--- src/rtl/avl_led_output.sv ---
// Avalon-MM output register with atomic set/clear and a per-bit blink engine.
// The HPS writes over the lightweight bridge, and leds drives the board pins.
module avl_led_output #(
    parameter int WIDTH     = 8,
    parameter int BLINK_DIV = 25000000
) (
    input  logic             FPGA_CLK1_50,
    input  logic             reset,
    input  logic [1:0]       avl_address,
    input  logic             avl_write,
    input  logic [31:0]      avl_writedata,
    input  logic             avl_read,
    output logic [31:0]      avl_readdata,
    output logic [WIDTH-1:0] leds
);

    localparam int               CNT_W    = (BLINK_DIV > 1) ? $clog2(BLINK_DIV) : 1;
    localparam logic [CNT_W-1:0] CNT_LAST = CNT_W'(BLINK_DIV - 1);

    typedef enum logic [1:0] {
        ADDR_DATA  = 2'd0,
        ADDR_SET   = 2'd1,
        ADDR_CLR   = 2'd2,
        ADDR_BLINK = 2'd3
    } reg_addr_e;

    logic [WIDTH-1:0] data_q,  data_d;
    logic [WIDTH-1:0] mask_q,  mask_d;
    logic             phase_q, phase_d;
    logic [CNT_W-1:0] cnt_q,   cnt_d;
    logic [31:0]      rdata_q, rdata_d;
    logic [WIDTH-1:0] leds_q,  leds_d;

    logic [WIDTH-1:0] wd;
    logic             unused_wd_bits;

    assign wd             = avl_writedata[WIDTH-1:0];
    assign unused_wd_bits = ^avl_writedata[31:WIDTH];

    always_comb begin
        // NOTE: every _d gets its hold value first, so no path through this block can infer a latch.
        data_d  = data_q;
        mask_d  = mask_q;
        phase_d = phase_q;
        cnt_d   = cnt_q;
        rdata_d = rdata_q;

        if (cnt_q == CNT_LAST) begin
            cnt_d   = '0;
            phase_d = ~phase_q;
        end else begin
            cnt_d = cnt_q + CNT_W'(1);
        end

        // A BLINK write restarts the half-period and overrides a coincident wrap.
        if (avl_write) begin
            case (reg_addr_e'(avl_address))
                ADDR_DATA:  data_d = wd;
                ADDR_SET:   data_d = data_q | wd;
                ADDR_CLR:   data_d = data_q & ~wd;
                ADDR_BLINK: begin
                    mask_d  = wd;
                    cnt_d   = '0;
                    phase_d = 1'b0;
                end
                default: ;
            endcase
        end

        // Reads see the current (pre-write) state.
        if (avl_read) begin
            rdata_d = '0;
            if (reg_addr_e'(avl_address) == ADDR_BLINK) begin
                rdata_d[WIDTH-1:0] = mask_q;
                rdata_d[31]        = phase_q;
            end else begin
                rdata_d[WIDTH-1:0] = data_q;
            end
        end

        leds_d = data_q & ~(mask_q & {WIDTH{phase_q}});
    end

    // NOTE: state registers use non-blocking assignments so every flop samples pre-edge values.
    always_ff @(posedge FPGA_CLK1_50) begin
        if (reset) begin
            data_q  <= '0;
            mask_q  <= '0;
            phase_q <= 1'b0;
            cnt_q   <= '0;
            rdata_q <= '0;
            leds_q  <= '0;
        end else begin
            data_q  <= data_d;
            mask_q  <= mask_d;
            phase_q <= phase_d;
            cnt_q   <= cnt_d;
            rdata_q <= rdata_d;
            leds_q  <= leds_d;
        end
    end

    assign avl_readdata = rdata_q;
    assign leds         = leds_q;

endmodule
--- config.mk ---
export PLATFORM = ihp-sg13g2
export DESIGN_NAME = avl_led_output
export DESIGN_NICKNAME = d
export VERILOG_FILES = /design/src/rtl/avl_led_output.sv
export SDC_FILE = /design/constraint.sdc
export NUM_CORES = 1
export LEC_CHECK = 0
export ABC_AREA = 1
export BUFFER_PORTS_ARGS = -buffer_cell sg13g2_buf_2
export CELL_PAD_IN_SITES_DETAIL_PLACEMENT = 1
export CELL_PAD_IN_SITES_GLOBAL_PLACEMENT = 1
export CORE_UTILIZATION = 41
export DETAILED_ROUTE_END_ITERATION = 8
export GPL_TIMING_DRIVEN = 0
export PLACE_DENSITY = 0.8
export SYNTH_ARGS = -nofsm -noshare
export SYNTH_HDL_FRONTEND = slang
export SYNTH_SLANG_ARGS = --single-unit
--- constraint.sdc ---
create_clock -name FPGA_CLK1_50 -period 1.9 [get_ports FPGA_CLK1_50]
set_input_delay 0.095 -clock FPGA_CLK1_50 [delete_from_list [all_inputs] [get_ports FPGA_CLK1_50]]
set_output_delay 0.095 -clock FPGA_CLK1_50 [all_outputs]
set_load 0.02 [all_outputs]
# == After elaboration in Yosys (flattened, before gate mapping) ==
# Cells that the tools add are included.
# word_totals
ff_bits,59
out_inout_bits,40
# op_classes
add_sub_neg,1
n_eq_ne,4
muxes,9
bitwise_logic,7
n_reduce_logical,4
# ops
operator,count
$mux 25,3
$add 25x1->25 const B,1
$eq 25x25->1 const B,1
$and 8x8->8,3
$pmux 8 s3,1
$not 8->8,2
$mux 8,1
$or 8x8->8,1
$eq 2x2->1 const B,2
$mux 1,4
$reduce_and 2->1,2
$reduce_bool 3->1,1
$eq 2x1->1 const B,1
$logic_not 2->1,1
$not 1->1,1

# == Longest topological paths before layout ==
# Gate-level depths: netlist of the first run.
# logic_depth
ltp_word,4
ltp_mapped,11
depth_no_buf,11

# == Worst setup path after synthesis of the first run ==
# Ideal clock, no wire load.
# synth_timing
path_kind,register to register
startpoint,register cnt_q[0]
endpoint,register cnt_q[24]
t_arrival_ps,1550
t_required_ps,1781
setup_slack_ps,231
stages_incl_launch_ff,12
path_buffers,0
synth_period_minus_slack_ps,1669
path_cell_list,dfrbpq_1 nand2_2 nor3_2 nand4_1 nor3_2 nand4_1 nor3_2 nand3_1 nor3_2 nand2_2 nand2_2 nor2b_2
# synth_between
elab_chain_cells,4
# synth_rtl
item,line,source
"start, declared",30,"logic [CNT_W-1:0] cnt_q, cnt_d;"
"start signal, assigned",97,cnt_q <= cnt_d;
$add 25x1->25 / $eq 25x25->1 (equally long branches),"52, 48",
$mux 25 *,48,if (cnt_q == CNT_LAST) begin
$mux 25,57,case (reg_addr_e'(avl_address))
$mux 25 *,56,if (avl_write) begin
# Every way passes the cells marked *; elsewhere a longest branch is shown, timed or not.
# A chain may end at the register's enable or synchronous reset.

# == Worst setup path after layout of the first run ==
# Ends and elaborated chain as after synthesis.

==> metrics.md, run 1 <==
| Metric | Value |
|---|---|
| Ys flop type | dfrbpq_1 |
| Count leader, synth | dfrbpq_1 |
| Period Utilization, post-route | 0.9541 |
| Critical Path AT | 2.02 ns |
| CP top delay family | simple AND/OR/NAND/NOR gates |
| Count of pins over their slew limit | 0 |
| DR iter-0 viols | 87 |
| Gr ovfl total | 0 |
| Final cell count without fillers | 477 |
| Worst-Skew Late Latency | around 0.33 ns |
| DIE AREA | about 21000 µm² |
| Max-fanout violation count | 1 |
| Largest net degree at the start of global routing | 17 |
| Share of layout cells above drive strength 1 | 0.1195 |
| Initial DRT Pass Iterations | 4 |
| Seq cells post-synth | 59 |
| Tightest Hold Check Type | input pin to flip-flop |
| Yosys top cell by area | dfrbpq_1 |
| Vias in the first global route | ~2500 |
| Util after Layout | 0.5629 |
| CP cell instances | nand2_2 > nor3_2 > nand4_1 > nor3_2 > nand4_1 > nor3_2 > nand3_1 > nor3_2 > nand2_2 > nand2_2 > nor2b_2 |
| Setup TNS | 0 ns |
| Fin nets | 512 |
| Initial antenna violation count | 0 |
| Maximum root-to-sink buffer count | 2 |
| Chip height | 145.2 µm |
| Clock period minus worst slack | 1.813 ns |
| Fmax achieved | between 500 and 600 MHz |
| CTS root buffer | buf_4 |
| Core Area | 11630 µm² |
| Fillers | just over 800 |
| Final Hold Vio Count | 0 |
| CTS buffer count | 17 |
| Final number of setup-violating endpoints | 0 |
| CP bufs+invs | 0 |
| Crit-path slowest cell | dfrbpq_2 |
| Top-area cell type share of the netlist area | 0.5803 |
| Worst-path clk slew | 0.03 ns |
| Residual DRC | 0 |
| Cells after DPL | 434 |
| Leak | 297.3 nW |
| # Taps | 0 |
| DRT Wirelength | ~10000 µm |
| Place WS | -0.1568 ns |
| Ports | 78 |
| Syn Area/Cell | 15.81 µm² |
| CP Class | flip-flop to flip-flop |
| Dpl hpwl | 7741 µm |
| R2r setup slk | 0.09 ns |
| Synthesized cell area | 4981 µm² |
| Multi-input gate area | 1671 µm² |
| Yosys warns | 1 |
| Worst path max stage delay | 0.20 ns |
| Core Rows | 28 |
| Worst Skew | 0.005236 ns |
| Max IR drop VDD | 8.572 mV |
| Gpl congestion | between 0.5 and 0.6 |
| Cells after Synth | 315 |
| Failing checks | fanout limit |
| Status | finished with violations |
| FF/Latch Area | 2892 µm² |
| Buffers added on ports | 29 |
| First-pass GRT wire length | 16210 µm |
| Headroom to the max-slew limit | 0.8379 |
| Synth top cells by count | dfrbpq_1 (59), nand2_1 (36), inv_1 (35), nor2_1 (35), a21oi_1 (32) |
| Worst setup EP type | flip-flop |
| CTS tree | built |
| Required @ worst endpoint | around 2.1 ns |
| Layout Area Growth over Synthesis | 31.48% |
| Antenna-violating nets left | 0 |
| CP Launch Type | flip-flop |
| Most used cell, CP | nor3_2 |
| H-tree depth | 4 |
| Vias per cell | 4.803 |
| Top fanout value on the critical path | 4 |
| Max capacitance violation total | 0 |
| Top cells by area, synth | dfrbpq_1 (58%), a21oi_1 (5.8%), nor3_1 (5.3%) |
| Sink Count | 59 |
| Hold WS | 0.01069 ns |
| # diodes | 0 |
| Cell variety after synth | 22 |
| DR vias | 2291 |
| Worst setup margin | 0.08729 ns |
| Sequential-to-total area share from yosys stat | 0.5803 |
| Tightest Pin Transition | 0.4066 ns |
| DR WL/cell | 21.75 µm |
| Total Routing Usage GR | 0.06977 |
| PD cells | 441.0 nW/µm² |
| Initial Utilization | 0.4281 |
| Width of the die | 145.2 µm |
## path summary, 6_finish.rpt
check,startpoint,end,depth (start not counted)
max,cnt_q[0],cnt_q[24],11
min,reset,mask_q[0],3
max reg2reg,cnt_q[0],cnt_q[24],11
min reg2reg,cnt_q[0],cnt_q[0],1
## cells in the final DEF, fill, tap and decap left out, types with 2 or more instances in the layout
cell type / count
nand2_1: 36
nor2_1: 34
a21o_1: 7
o21ai_1: 20
and2_1: 3
tielo: 23
dlygate4sd3_1: 8
nor4_1: 2
nor3_2: 4
nand2_2: 3
tiehi: 59
nor2b_1: 2
inv_1: 40
buf_1: 52
nor3_1: 29
nand4_1: 3
buf_8: 16
a21oi_1: 32
buf_2: 30
nand3_1: 9
dfrbpq_1: 58
## state kept, by name, indices dropped and copies added (netlist names)
register and flops:
data_q 8, leds 8, avl_readdata 9, phase_q 1, cnt_q 25, mask_q 8
## cell type report
| class | count | area share |
|---|---|---|
| Sequential cell | 59 | 0.4417 |
| Inverter | 35 | 0.02909 |
| Multi-Input combinational cell | 189 | 0.2552 |
| Timing Repair Buffer | 60 | 0.08590 |
| Clock buffer | 17 | 0.05985 |
| Tie cell | 82 | 0.09088 |
| Clock inverter | 5 | 0.004156 |
| Buffer | 30 | 0.03325 |
## power by group
part | switching [mW] | internal (mW)
sequential | 0.0108 | 1.72
clock | 0.354 | 0.641
combinational | 0.109 | 0.0511
## metal layers
| layer | vias up | GRT usage | wire [µm] |
|---|---|---|---|
| Metal1 | 1303 | - | - |
| Metal2 | 982 | 0.1796 | 5814 |
| Metal3 | 6 | 0.1083 | 4508 |
| Metal4 | 0 | 0 | 49 |
| Metal5 | - | 0 | 0 |
## worst min-delay path, stage by stage
cell and delay [ns]:
buf_1 0.08, nor3_1 0.05, a21o_1 0.08
## stage by stage
| stage | total power, mW | area (µm²) |
|---|---|---|
| after floorplan | 1.839 | 5561 |
| after global placement | 1.881 | 5824 |
| after detailed placement | 1.891 | 5897 |
| after CTS | 2.904 | 6461 |
| after global routing | 2.993 | 6548 |
| final | 2.888 | 6548 |
## what timing repair did
item / in CTS / in global routing
pin swaps: 2 / 8
cloned: 0 / 0
endpoints found under the setup margin: 4 / 5
setup buffers: 2 / 11
hold buffers: 8 / 0
hold endpoints to repair: 9 / 0
resized for setup: 0 / 3
## kinds of logic after synthesis
| group | after synthesis | synth area share |
|---|---|---|
| simple gates | 129 | 0.2193 |
| flops | 59 | 0.5803 |
| other cells | 2 | 0.002914 |
| xor+xnor | 1 | 0.002914 |
| buf+inv | 65 | 0.08197 |
| compound gates | 59 | 0.1126 |
(Power assumes the default switching activity.)
==> run 2, diff against run 1 <==
--- a/config.mk
+++ b/config.mk
@@ -9,10 +9,12 @@
 export BUFFER_PORTS_ARGS = -buffer_cell sg13g2_buf_2
 export CELL_PAD_IN_SITES_DETAIL_PLACEMENT = 1
 export CELL_PAD_IN_SITES_GLOBAL_PLACEMENT = 1
+export CORE_MARGIN = 25
 export CORE_UTILIZATION = 41
 export DETAILED_ROUTE_END_ITERATION = 8
 export GPL_TIMING_DRIVEN = 0
-export PLACE_DENSITY = 0.8
+export PLACE_DENSITY = 0.92
+export SLEW_MARGIN = 15
 export SYNTH_ARGS = -nofsm -noshare
 export SYNTH_HDL_FRONTEND = slang
 export SYNTH_SLANG_ARGS = --single-unit
==> run 2 against run 1 <==
  * Design area rose by 2.7%
  * Flip-flop and latch count unchanged
  * Global-route usage shrank 0.058 points
  * Via count rose by 24%
  * The flow finishes with violations (fanout limit, setup timing)
  * Largest power group unchanged
  * Setup slack worse by 0.088 ns
==> metrics.md, run 2 (synthesis gave the netlist of run 1 again) <==
| Metric | Value |
|---|---|
| Critical Path AT | 2.09 ns (+0.07 ns) |
| Worst setup EP type | flip-flop |
| Final cell count without fillers | 500 (+4.8%) |
| First-pass GRT wire length | 19480 µm (+20%) |
| Cells after DPL | 434 (unchanged) |
| CP Class | flip-flop to flip-flop |
| Worst Skew | 0.004860 ns (-0.0003758 ns) |
| Ports | 78 (unchanged) |
| Maximum root-to-sink buffer count | 2 (unchanged) |
| Layout Area Growth over Synthesis | 35.01% |
| Initial antenna violation count | 0 (unchanged) |
| # diodes | 0 (unchanged) |
| DIE AREA | 25670 µm² (+22%) |
| Setup TNS | -0.0008640 ns (-0.0008640 ns) |
| Worst-case reg-to-reg path depth | 22 (+11) |
| Largest net degree at the start of global routing | 17 (unchanged) |
| Hold WS | 0.02250 ns (+0.01182 ns) |
| Tightest Pin Transition | 0.3473 ns (-0.05930 ns) |
| Total Routing Usage GR | 0.06919 (-0.0005765) |
| Residual DRC | 0 (unchanged) |
| Tightest Hold Check Type | input pin to flip-flop |
| Headroom to the max-slew limit | 0.8615 (+0.02365) |
| Core Rows | 28 (unchanged) |
| Reg with most FFs | cnt_q |
| Dpl hpwl | 8432 µm (+8.9%) |
| CTS tree | built |
| Max capacitance violation total | 0 (unchanged) |
| Required @ worst endpoint | 2.09 ns (-0.02 ns) |
| Final number of setup-violating endpoints | 1 (+1) |
| DR WL/cell | 29.50 µm (+36%) |
| Vias per cell | 5.688 (+18%) |
| Commonest non-fill, non-tap cell in the layout | buf_1 |
| Chip height | 160.2 µm (+10%) |
| DR vias | 2844 (+24%) |
| CP cell instances | nand2_2 > buf_1 > buf_1 > buf_1 > buf_1 > buf_1 > buf_1 > buf_1 > buf_1 > buf_1 > buf_1 > buf_1 > buf_1 > buf_1 > buf_1 > buf_1 > buf_1 > buf_1 > buf_1 > nor2_1 > nor2_1 > nor3_1 |
| Failing checks | fanout limit, setup timing |
| Gpl congestion | 0.5144 (-1.1%) |
| Final Hold Vio Count | 0 (unchanged) |
| WHS Path Cells | 3 (unchanged) |
| Period Utilization, post-route | 1.000 (+0.04640) |
| Status | finished with violations |
| Worst setup margin | -0.0008640 ns (-0.08816 ns) |
| Crit-path slowest cell | dfrbpq_2 |
| Vias in the first global route | 2726 (+9.3%) |
| Max IR drop VDD | 4.184 mV (-51%) |
| Antenna-violating nets left | 0 (unchanged) |
| CTS root buffer | buf_4 |
| PD cells | 440.5 nW/µm² (-0.10%) |
| # Taps | 0 (unchanged) |
| Sink Count | 59 (unchanged) |
| CP Launch Type | flip-flop |
| Core Area | 11580 µm² (-0.44%) |
| CTS buffer count | 17 (unchanged) |
| Fmax achieved | 526.1 MHz (-4.6%) |
| Buffers added on ports | 29 (unchanged) |
| Clock period minus worst slack | 1.901 ns (+0.08816 ns) |
| Count of pins over their slew limit | 0 (unchanged) |
| Max FFs per register | 25 (unchanged) |
| Place WS | -0.1618 ns (-0.004939 ns) |
| Worst-path clk slew | 0.03 ns (about the same) |
| Leak | 277.2 nW (-6.8%) |
| Commonest non-fill, non-tap cells in the layout | buf_1 (74), tiehi (59), dfrbpq_1 (57) |
| Share of layout cells above drive strength 1 | 0.1160 (-0.003497) |
| DR iter-0 viols | 273 (+210%) |
| Worst path max stage delay | 0.19 ns (about the same) |
| H-tree depth | 4 (unchanged) |
| Most used cell, CP | buf_1 |
| DRT Wirelength | 14750 µm (+42%) |
| Gr ovfl total | 0 (unchanged) |
| Worst-Skew Late Latency | 0.33 ns (about the same) |
| Top fanout value on the critical path | 2 (-2) |
| Pwr Total | 2.962 mW (+2.6%) |
| Initial Utilization | 0.4300 (+0.001878) |
| Max-fanout violation count | 1 (unchanged) |
| Initial DRT Pass Iterations | 4 (unchanged) |
| Width of the die | 160.2 µm (+10%) |
| Fin nets | 535 (+4.5%) |
==> run 2: cell count changes in the layout (fill, tap and decap cells not counted) <==
cell / delta
buf_1: +22
dfrbpq_1: -1
dfrbpq_2: +1
dlygate4sd3_1: +1
inv_1: -1
inv_2: +1
nor2_1: +1
nor2_2: -1
==> run 2: timing repair <==
| action | in CTS | in global routing |
|---|---|---|
| setup buffers | 3 | 32 |
| setup endpoints to repair | 5 | 8 |
| pin swaps | 3 | 8 |
| gates resized for setup | 0 | 3 |
| hold buffers | 9 | 0 |
| hold endpoints to repair | 10 | 0 |
==> run 2: worst max-delay path: cells and delay by family, from the launching register on <==
kind,cells,cell delay (ns)
buffers and inverters,18,1.20
and+or+nand+nor,4,0.35
DFF,1,0.19
==> run 2: routing by layer <==
layer / vias up / global-route usage / wire [µm]
Metal4: 2 / 0.004188 / 891
Metal1: 1346 / - / -
Metal5: - / 0 / 2
Metal3: 118 / 0.09857 / 5638
Metal2: 1378 / 0.1844 / 8218
==> run 2: cell type report <==
cell class / instances / area, µm²
inverters: 35 / 192.3
tie cells: 82 / 595.1
flip-flops and latches: 59 / 2894
multi-input cells: 189 / 1667
repair buffers: 83 / 738.5
clock inverters: 5 / 27.22
plain buffers: 30 / 217.7
clock buffers: 17 / 391.9
fillers: 811 / 4859
==> run 2: per-stage QoR <==
step | area (µm²) | util
2_1_floorplan | 5561 | -
3_3_place_gp | 5824 | 0.5028
3_5_place_dp | 5897 | 0.5091
4_1_cts | 6485 | 0.5598
5_1_grt | 6724 | 0.5805
6_report | 6724 | 0.5805
==> run 2: worst paths after layout <==
| check | start | to | slack (ns) |
|---|---|---|---|
| max | cnt_q[1] | cnt_q[3] | -0.0009 |
| min | avl_read | avl_readdata[31] | 0.02 |
| max reg2reg | cnt_q[1] | cnt_q[3] | -0.0009 |
| min reg2reg | mask_q[3] | leds[3] | 0.30 |
==> run 2: where the power goes <==
part           switching [mW]  internal, mW
clock                   0.403         0.641
sequential             0.0139          1.72
combinational           0.127        0.0565
total                   0.544          2.42
==> run 3, diff against run 2 <==
--- a/config.mk
+++ b/config.mk
@@ -13,7 +13,7 @@
 export CORE_UTILIZATION = 41
 export DETAILED_ROUTE_END_ITERATION = 8
 export GPL_TIMING_DRIVEN = 0
-export PLACE_DENSITY = 0.92
+export PLACE_DENSITY = 0.81
 export SLEW_MARGIN = 15
 export SYNTH_ARGS = -nofsm -noshare
 export SYNTH_HDL_FRONTEND = slang
==> run 3 against run 2 <==
  * The flow finishes with violations (fanout limit)
  * Clock skew fell by 0.0017 ns
  * Setup slack improved by 0.17 ns
  * Worst hold slack is essentially flat
  * Combinational power shrank 12%
  * Sequential power hardly changed
  * Non-clock buffer count fell by 25
  * Flip-flop and latch count stayed put
  * Sequential share of layout area increased by 1.2 points
  * Design area shrank 2.9%
  * Critical path depth down 10
  * Cell count down 5.0%
  * Critical path type unchanged
  * Largest power group unchanged
==> metrics.md, run 3 (synthesis gave the netlist of run 1 again) <==
| Metric | Value |
|---|---|
| Maximum root-to-sink buffer count | 2 (unchanged) |
| Core Rows | 28 (unchanged) |
| Multi-input gate area | 1667 µm² (unchanged) |
| DRT Wirelength | 10910 µm (-26%) |
| Hold WS | 0.02257 ns (+0.00006270 ns) |
| CTS tree | built |
| Buffers added on ports | 29 (unchanged) |
| CTS root buffer | buf_4 |
| Sink Count | 59 (unchanged) |
| Worst Skew | 0.003201 ns (-0.001658 ns) |
| Residual DRC | 0 (unchanged) |
| # Taps | 0 (unchanged) |
| Tightest Pin Transition | 0.3878 ns (+0.04052 ns) |
| Largest net degree at the start of global routing | 17 (unchanged) |
| Max IR drop VDD | 5.510 mV (+32%) |
| Clock period minus worst slack | 1.735 ns (-0.1661 ns) |
| Gpl congestion | 0.5274 (+2.5%) |
| Critical Path AT | 1.94 ns (-0.15 ns) |
| DR WL/cell | 22.97 µm (-22%) |
| CP Class | flip-flop to flip-flop |
| Status | finished with violations |
| Required @ worst endpoint | 2.11 ns (+0.02 ns) |
| Ports | 78 (unchanged) |
| DIE AREA | 25670 µm² (unchanged) |
| Total Routing Usage GR | 0.05900 (-0.01020) |
| Reg with most FFs | cnt_q |
| Initial antenna violation count | 0 (unchanged) |
| Count of pins over their slew limit | 0 (unchanged) |
| Initial Utilization | 0.4300 (unchanged) |
| Worst-path clk slew | 0.03 ns (about the same) |
| Vias per cell | 5.080 (-11%) |
| H-tree depth | 4 (unchanged) |
| Headroom to the max-slew limit | 0.8453 (-0.01616) |
| Tightest Hold Check Type | input pin to flip-flop |
| Core Area | 11580 µm² (unchanged) |
| FF/Latch Area | 2890 µm² (-0.13%) |
| Layout Area Growth over Synthesis | 31.07% |
| PD cells | 443.1 nW/µm² (+0.58%) |
| Fmax achieved | 576.4 MHz (+9.6%) |
| Gr ovfl total | 0 (unchanged) |
| Failing checks | fanout limit |
| CTS buffer count | 17 (unchanged) |
| Max FFs per register | 25 (unchanged) |
| Crit-path slowest cell | dfrbpq_1 |
| Util after Layout | 0.5636 (-0.01692) |
| Fillers | 822 (+1.4%) |
| Commonest non-fill, non-tap cells in the layout | dfrbpq_1 (59), tiehi (59), buf_1 (50) |
| Pwr Total | 2.892 mW (-2.4%) |
| Max capacitance violation total | 0 (unchanged) |
| DR vias | 2413 (-15%) |
| CTS resizes | 0 (unchanged) |
| Final number of setup-violating endpoints | 0 (-1) |
| Top fanout value on the critical path | 5 (+3) |
| Worst setup EP type | flip-flop |
| Chip height | 160.2 µm (unchanged) |
| Share of layout cells above drive strength 1 | 0.1158 (-0.0002105) |
| # diodes | 0 (unchanged) |
| DR iter-0 viols | 115 (-58%) |
| Worst path max stage delay | 0.19 ns (about the same) |
| Final Hold Vio Count | 0 (unchanged) |
| Dpl hpwl | 8204 µm (-2.7%) |
| Width of the die | 160.2 µm (unchanged) |
| CP Launch Type | flip-flop |
| Vias in the first global route | 2598 (-4.7%) |
| Max-fanout violation count | 1 (unchanged) |
| Antenna-violating nets left | 0 (unchanged) |
| Leak | 294.6 nW (+6.3%) |
| CP cell instances | inv_1 > nor3_2 > nand4_1 > nor3_2 > nand4_1 > buf_2 > nor3_2 > nand3_1 > nor3_2 > nand2_2 > nand2_2 > nor2b_2 |
| Initial DRT Pass Iterations | 4 (unchanged) |
| First-pass GRT wire length | 16910 µm (-13%) |
| Worst-Skew Late Latency | 0.33 ns (about the same) |
| Most used cell, CP | nor3_2 |
| Fin nets | 510 (-4.7%) |
| Period Utilization, post-route | 0.9130 (-0.08741) |
-- run 3: critical path: cells and delay by family, from the launching register on --
family                 cells  cell delay, ns
buffers and inverters      2            0.18
DFF                        1            0.19
and+or+nand+nor           10            1.26
-- run 3: routing by layer --
metal,up-vias,GRT usage,wire length [µm]
Metal1,1294,-,-
Metal4,4,0,192
Metal3,42,0.09871,4998
Metal2,1073,0.1419,5696
Metal5,-,0,24
-- run 3: path summary, 6_finish.rpt --
check	startpoint	slack, ns	end	cells past startpoint
max	cnt_q[2]	0.17	cnt_q[24]	12
min	reset	0.02	mask_q[0]	3
max reg2reg	cnt_q[2]	0.17	cnt_q[24]	12
min reg2reg	cnt_q[0]	0.28	cnt_q[0]	1
-- run 3: what timing repair did --
action | 4_1_cts | 5_1_grt
endpoints found under the hold margin | 9 | 0
hold buffers | 8 | 0
pin swaps | 3 | 5
setup buffers | 3 | 8
setup endpoints to repair | 5 | 5
-- run 3: area by class of cell --
type | instances | share of cell area
plain buffers | 30 | 0.03335
clock buffers | 17 | 0.06003
clock inverters | 5 | 0.004169
inverters | 35 | 0.02918
multi-input cells | 189 | 0.2554
flip-flops and latches | 59 | 0.4427
tie cells | 82 | 0.09116
repair buffers | 58 | 0.08394
-- run 3: report_power, final --
| part | total (mW) | switching, mW | internal, mW |
|---|---|---|---|
| logic | 0.161 | 0.110 | 0.0507 |
| clock network | 1.00 | 0.359 | 0.640 |
| registers | 1.73 | 0.0113 | 1.72 |
| total | 2.89 | 0.481 | 2.41 |
-- run 3: stage by stage --
step,setup TNS (ns),instances,worst slack (ns),instance area [µm²]
6_report,0,475,0.1652,6528
5_1_grt,-0.04327,475,-0.02907,6528
3_3_place_gp,-0.1787,424,-0.1103,5824
2_1_floorplan,0,395,0.2307,5561
4_1_cts,0,467,0.04159,6468
3_5_place_dp,-0.5303,434,-0.1949,5897
